--- config.mk ---
export PLATFORM = asap7
export DESIGN_NAME = alu_issue_stage
export DESIGN_NICKNAME = d
export VERILOG_FILES = /design/src/rtl/alu_issue_pkg.sv /design/src/rtl/alu_issue_stage_decode.sv /design/src/rtl/alu_issue_stage.sv
export SDC_FILE = /design/constraint.sdc
export NUM_CORES = 1
export LEC_CHECK = 0
export BUFFER_PORTS_ARGS = -buffer_cell BUFx2_ASAP7_75t_R
export CAP_MARGIN = 20
export CELL_PAD_IN_SITES_DETAIL_PLACEMENT = 0
export CELL_PAD_IN_SITES_GLOBAL_PLACEMENT = 2
export CORE_ASPECT_RATIO = 0.9
export CORE_UTILIZATION = 30
export CORNER = TC
export DETAILED_ROUTE_END_ITERATION = 6
export GPL_ROUTABILITY_DRIVEN = 1
export PLACE_DENSITY_LB_ADDON = 0.1
export RECOVER_POWER = 25
export REMOVE_ABC_BUFFERS = 1
export SETUP_SLACK_MARGIN = 15.0
export SKIP_CTS_REPAIR_TIMING = 1
export SLEW_MARGIN = 5
export SYNTH_ARGS = -nofsm -noshare
export SYNTH_HDL_FRONTEND = slang
export SYNTH_HIERARCHICAL = 1
export SYNTH_MINIMUM_KEEP_SIZE = 0
export SYNTH_SLANG_ARGS = --single-unit
--- constraint.sdc ---
# times in ps, capacitances in fF
create_clock -name clk -period 330 [get_ports clk]
set_clock_uncertainty 20 [all_clocks]
set_input_delay 33 -clock clk [delete_from_list [all_inputs] [get_ports clk]]
set_output_delay 33 -clock clk [all_outputs]
set_load 2 [all_outputs]
--- src/rtl/alu_issue_pkg.sv ---
// alu_issue_pkg: opcode, funct and ALU opselect encodings shared by the issue stage and the ALU
package alu_issue_pkg;
    localparam logic [5:0] OP_RTYPE = 6'h00;
    localparam logic [5:0] OP_BEQ   = 6'h04;
    localparam logic [5:0] OP_BNE   = 6'h05;
    localparam logic [5:0] OP_BLEZ  = 6'h06;
    localparam logic [5:0] OP_BGTZ  = 6'h07;
    localparam logic [5:0] OP_ADDI  = 6'h08;
    localparam logic [5:0] OP_ADDIU = 6'h09;
    localparam logic [5:0] OP_SLTI  = 6'h0A;
    localparam logic [5:0] OP_SLTIU = 6'h0B;
    localparam logic [5:0] OP_ANDI  = 6'h0C;
    localparam logic [5:0] OP_ORI   = 6'h0D;
    localparam logic [5:0] OP_XORI  = 6'h0E;
    localparam logic [5:0] OP_LUI   = 6'h0F;
    localparam logic [5:0] OP_LW    = 6'h23;
    localparam logic [5:0] OP_SW    = 6'h2B;

    localparam logic [5:0] F_SLL  = 6'h00;
    localparam logic [5:0] F_SRL  = 6'h02;
    localparam logic [5:0] F_SRA  = 6'h03;
    localparam logic [5:0] F_SLLV = 6'h04;
    localparam logic [5:0] F_SRLV = 6'h06;
    localparam logic [5:0] F_SRAV = 6'h07;
    localparam logic [5:0] F_ADD  = 6'h20;
    localparam logic [5:0] F_ADDU = 6'h21;
    localparam logic [5:0] F_SUB  = 6'h22;
    localparam logic [5:0] F_SUBU = 6'h23;
    localparam logic [5:0] F_AND  = 6'h24;
    localparam logic [5:0] F_OR   = 6'h25;
    localparam logic [5:0] F_XOR  = 6'h26;
    localparam logic [5:0] F_NOR  = 6'h27;
    localparam logic [5:0] F_SLT  = 6'h2A;
    localparam logic [5:0] F_SLTU = 6'h2B;

    localparam logic [4:0] ALU_ADD  = 5'b00000;
    localparam logic [4:0] ALU_SUB  = 5'b00001;
    localparam logic [4:0] ALU_SLTU = 5'b00010;
    localparam logic [4:0] ALU_SRAV = 5'b00011;
    localparam logic [4:0] ALU_SLLV = 5'b00100;
    localparam logic [4:0] ALU_SLL  = 5'b00101;
    localparam logic [4:0] ALU_BGTZ = 5'b00110;
    localparam logic [4:0] ALU_SLT  = 5'b00111;
    localparam logic [4:0] ALU_AND  = 5'b01001;
    localparam logic [4:0] ALU_OR   = 5'b01010;
    localparam logic [4:0] ALU_SRA  = 5'b01011;
    localparam logic [4:0] ALU_NOR  = 5'b01100;
    localparam logic [4:0] ALU_XOR  = 5'b01101;
    localparam logic [4:0] ALU_SRLV = 5'b01110;
    localparam logic [4:0] ALU_SRL  = 5'b01111;
    localparam logic [4:0] ALU_BLEZ = 5'b10000;
    localparam logic [4:0] ALU_BNE  = 5'b10010;

    typedef struct packed {
        logic [4:0]  opselect;
        logic [31:0] x;
        logic [31:0] y;
        logic [4:0]  shamt;
        logic [4:0]  dest;
        logic        is_branch;
        logic        illegal;
    } issue_t;

    function automatic logic [31:0] sext16(input logic [15:0] v);
        return {{16{v[15]}}, v};
    endfunction

    function automatic logic [31:0] zext16(input logic [15:0] v);
        return {16'h0, v};
    endfunction
endpackage

--- src/rtl/alu_issue_stage_decode.sv ---
// alu_decode: combinational MIPS instruction to ALU operation/operand decode
module alu_decode
    import alu_issue_pkg::*;
(
    input  logic [31:0] instr,
    input  logic [31:0] rs_val,
    input  logic [31:0] rt_val,
    output logic [4:0]  opselect,
    output logic [31:0] x,
    output logic [31:0] y,
    output logic [4:0]  shamt,
    output logic [4:0]  dest,
    output logic        is_branch,
    output logic        illegal
);
    logic [5:0]  opcode, funct;
    logic [4:0]  rt, rd, sa;
    logic [15:0] imm;
    logic        legal;
    logic        unused_rs;
    issue_t      d;

    assign opcode    = instr[31:26];
    assign rt        = instr[20:16];
    assign rd        = instr[15:11];
    assign sa        = instr[10:6];
    assign funct     = instr[5:0];
    assign imm       = instr[15:0];
    assign unused_rs = ^instr[25:21];

    always_comb begin
        d = '0;
        legal = 1'b1;
        d.x = rs_val;
        case (opcode)
            OP_RTYPE: begin
                d.dest = rd;
                d.y = rt_val;
                case (funct)
                    F_ADD, F_ADDU: d.opselect = ALU_ADD;
                    F_SUB, F_SUBU: d.opselect = ALU_SUB;
                    F_AND:  d.opselect = ALU_AND;
                    F_OR:   d.opselect = ALU_OR;
                    F_XOR:  d.opselect = ALU_XOR;
                    F_NOR:  d.opselect = ALU_NOR;
                    F_SLT:  d.opselect = ALU_SLT;
                    F_SLTU: d.opselect = ALU_SLTU;
                    F_SLL, F_SRL, F_SRA: begin
                        d.opselect = funct == F_SLL ? ALU_SLL : funct == F_SRL ? ALU_SRL : ALU_SRA;
                        d.x = rt_val;
                        d.y = '0;
                        d.shamt = sa;
                    end
                    F_SLLV, F_SRLV, F_SRAV: begin
                        d.opselect = funct == F_SLLV ? ALU_SLLV : funct == F_SRLV ? ALU_SRLV : ALU_SRAV;
                        d.x = rt_val;
                        d.y = rs_val;
                    end
                    default: legal = 1'b0;
                endcase
            end
            OP_ADDI, OP_ADDIU, OP_LW, OP_SW, OP_SLTI, OP_SLTIU: begin
                d.opselect = opcode == OP_SLTI ? ALU_SLT : opcode == OP_SLTIU ? ALU_SLTU : ALU_ADD;
                d.y = sext16(imm);
                d.dest = opcode == OP_SW ? 5'd0 : rt;
            end
            OP_ANDI, OP_ORI, OP_XORI: begin
                d.opselect = opcode == OP_ANDI ? ALU_AND : opcode == OP_ORI ? ALU_OR : ALU_XOR;
                d.y = zext16(imm);
                d.dest = rt;
            end
            OP_LUI: begin
                d.opselect = ALU_SLL;
                d.x = zext16(imm);
                d.shamt = 5'd16;
                d.dest = rt;
            end
            OP_BEQ, OP_BNE, OP_BLEZ, OP_BGTZ: begin
                d.opselect = opcode == OP_BEQ ? ALU_SUB : opcode == OP_BNE ? ALU_BNE :
                             opcode == OP_BLEZ ? ALU_BLEZ : ALU_BGTZ;
                d.y = (opcode == OP_BEQ || opcode == OP_BNE) ? rt_val : 32'h0;
                d.is_branch = 1'b1;
            end
            default: legal = 1'b0;
        endcase
        if (!legal) d = '0;
        d.illegal = !legal;
    end

    assign opselect  = d.opselect;
    assign x         = d.x;
    assign y         = d.y;
    assign shamt     = d.shamt;
    assign dest      = d.dest;
    assign is_branch = d.is_branch;
    assign illegal   = d.illegal;
endmodule

--- src/rtl/alu_issue_stage.sv ---
// alu_issue_stage: decodes instructions into a two-entry skid buffer feeding the ALU
module alu_issue_stage
    import alu_issue_pkg::*;
(
    input  logic        clk,
    input  logic        rst,
    input  logic        in_valid,
    output logic        in_ready,
    input  logic [31:0] instr,
    input  logic [31:0] rs_val,
    input  logic [31:0] rt_val,
    input  logic        flush,
    output logic        out_valid,
    input  logic        out_ready,
    output logic [4:0]  opselect,
    output logic [31:0] x,
    output logic [31:0] y,
    output logic [4:0]  shamt,
    output logic [4:0]  dest,
    output logic        is_branch,
    output logic        illegal
);
    issue_t dec, main_q, skid_q;
    logic   main_valid, skid_valid, accept;

    alu_decode u_decode (
        .instr     (instr),
        .rs_val    (rs_val),
        .rt_val    (rt_val),
        .opselect  (dec.opselect),
        .x         (dec.x),
        .y         (dec.y),
        .shamt     (dec.shamt),
        .dest      (dec.dest),
        .is_branch (dec.is_branch),
        .illegal   (dec.illegal)
    );

    assign in_ready = !skid_valid;
    assign accept   = in_valid && in_ready;

    // The skid entry only fills while main is stalled, so it always holds the younger entry.
    always_ff @(posedge clk) begin
        if (rst || flush) begin
            main_valid <= 1'b0;
            skid_valid <= 1'b0;
            main_q     <= '0;
            skid_q     <= '0;
        end else if (!main_valid || out_ready) begin
            main_valid <= skid_valid || accept;
            skid_valid <= 1'b0;
            if (skid_valid) main_q <= skid_q;
            else if (accept) main_q <= dec;
        end else if (accept) begin
            skid_valid <= 1'b1;
            skid_q     <= dec;
        end
    end

    assign out_valid = main_valid;
    assign opselect  = main_q.opselect;
    assign x         = main_q.x;
    assign y         = main_q.y;
    assign shamt     = main_q.shamt;
    assign dest      = main_q.dest;
    assign is_branch = main_q.is_branch;
    assign illegal   = main_q.illegal;
endmodule

==> results.ini <==
[floorplan]
start_util_pct=30.29
core_um2=445.6
num_rows=74
die_height_um=22.12
die_x_um=24.36
dieArea_um2=538.8
ios=184

[job]
cap_violations=0

[pwr]
ir_drop_v=0.003466
power.density_nw_per_um2=9346
finalPower_mw=1.497
p_leak_nw=161.2

[timing]
finalCritPeriodShare_pct=91.97
relSlewSlack_pct=35.72
hold_viol=0
max_slew.worst_pin.slew_ps=205.7
rsz0062_at_grt=no
final.setup.tns_ps=0
fin_ws_ps=26.50
finalCriticalPeriod_ps=303.5
holdWs_ps=2.274
drv_slew=0
fmax_mhz=3295
setup_violations=0

[synthesis]
ys_seq_area_share_pct=35.44
synth-seq-cells=164
synth_top_area_share_pct=35.44
yosys.area_share.simple_pct=24.14
synth_comb_area_leader=compound AO/OA/AOI/OAI gates
netlist_area_um2=135.0
synth_adder_area_share_pct=0
synthCells=1103
synth-compound-area-share_pct=30.26
avgSynthCellArea_um2=0.1223
ys_types=30
synth_area_leaders=DFFHQNx1 35%, OA211x2 15%, NAND2x1 11%, AO21x1 7.1%, NOR2x1 5.6%
yosysTopAreaCell=DFFHQNx1
yosys_warnings=33
synth_xor_area_share_pct=0.1188

[worst_setup_path]
crit_slowest_cell=DFFHQNx3
cp-start-kind=register
crit_type=register to register
crit_fanout=60
cp.arrival_ps=347
cp.required_ps=374
rrSetupSlack_ps=27
crit_chain=INVx1 > OR4x1 > BUFx6f > NAND2x1 > OA211x2
critical-path-max-stage-delay_ps=70
crit_path_end_kind=register

[layout]
antenna_cells=0
fin_area_um2=160.2
layout-drive-gt1-share_pct=45.31
final_net_count=1389
area_delta_synth_final_pct=18.72
nFillCells=2295
final_cell_count_no_fill=1448
final_util_pct=35.96

[route]
vias=10660
ant_nets=0
routed_via_density=7.358
wl_mm=3.649
drtIter0Drc=233
dr.pass1.iters=4
drc=0
wire_per_inst_um=2.520

[min_path]
hold_path_class=input pin to register

[clocking]
cts_root_buf=BUFx8
cts_tree=built
clk_path_buf_depth=2
clk_pin_slew_ps=14
cts.sinks=164
numCtsBuffers=17
insertion_delay_ps=81
htree_levels=4

[place]
globalplace.congestion=0.5327
dpl_worst_slack_ps=-8.679
dpl.cell_count=1390
post_dp_cell_area_um2=150.5
dpl.hpwl_mm=2.471
io_buffers=178

[global_routing]
grt_pass1_vias=9801
track_usage_pct=8.071
grt_overflow=0
grt_start_max_net_pins=97
grt_pass1_wl_mm=5.391

[run_status]
outcome=completed

cells in the final DEF (no fill, tap or decap), types with 5 or more instances in the layout:
cell and instances:
NOR2x1 86, INVx1 97, AO221x1 17, BUFx2 199, AND2x2 70, BUFx3 48, BUFx16f 17, AO32x1 47
OA211x2 169, OA21x2 22, NAND2x1 167, DFFHQNx1 163, AO22x1 5, BUFx10 6, BUFx6f 22, AND2x4 9
AND3x1 10, OR2x2 5, AO21x1 109
state kept, by name, summed over array words and instances (netlist names):
name,count
y,32
shamt,5
is_branch,1
out_valid,1
opselect,5
skid_valid,1
illegal,1
x,32
skid_q,81
dest,5
power by group:
| part | switching (mW) | leakage, nW | internal, mW |
|---|---|---|---|
| clock network | 0.262 | 10.8 | 0.426 |
| registers | 0.0102 | 36.3 | 0.611 |
| logic | 0.0965 | 114 | 0.0919 |
| total | 0.369 | 161 | 1.13 |
layout make-up:
type	count	area (um^2)	share of cell area, %
repair buffers	272	22.86	14.27
multi-input cells	735	73.59	45.93
clock inverters	4	0.5686	0.3549
well taps	148	4.316	2.694
inverters	98	4.301	2.684
clock buffers	27	6.736	4.204
flip-flops and latches	164	47.85	29.87
routing by layer:
layer	vias up	global-route usage (%)	wire, um
M2	5864	19.20	1618
M6	0	0	0
M3	469	15.45	1689
M7	-	0	0
M1	4195	-	-
M4	127	2.648	206
M5	0	2.187	134
logic make-up (layout without fill, tap and decap cells):
family / count (synthesis) / after routing
xor+xnor: 1 / 1
simple gates: 359 / 359
compound gates: 375 / 375
flops: 164 / 164
buf+inv: 204 / 401
final timing paths:
path	from	to	cells past startpoint
max reg2reg	skid_valid$_SDFFE_PP0P_	skid_q[12]$_SDFFE_PP0P_	5
max	skid_valid$_SDFFE_PP0P_	skid_q[12]$_SDFFE_PP0P_	5
min reg2reg	y[21]$_SDFFE_PP0P_	y[21]$_SDFFE_PP0P_	2
min	instr[18]	skid_q[4]$_SDFFE_PP0P_	4
synth_stat cells:
library cell / instances
OA211x2: 169
NAND2x1: 167
DFFHQNx1: 164
AO21x1: 110
INVx1: 97
NOR2x1: 86
AND2x2: 70
BUFx2: 55
AO32x1: 47
BUFx3: 35
OA21x2: 22
AO221x1: 17
AND3x1: 10
AND2x4: 9
BUFx4f: 9
BUFx6f: 6
AO22x1: 5
OR2x2: 5
OR4x1: 4
AND4x1: 2
AND5x2: 2
AO22x2: 2
AOI21x1: 2
NOR2x2: 2
AND4x2: 1
BUFx12f: 1
INVx2: 1
OAI21x1: 1
OR3x1: 1
XOR2x2: 1
critical path, delay by kind of cell, from the launching register on:
kind	cells	cell delay (ps)
buf+inv	2	48
compound gates	1	31
simple gates	2	73
flops	1	70
(Power assumes the default switching activity.)
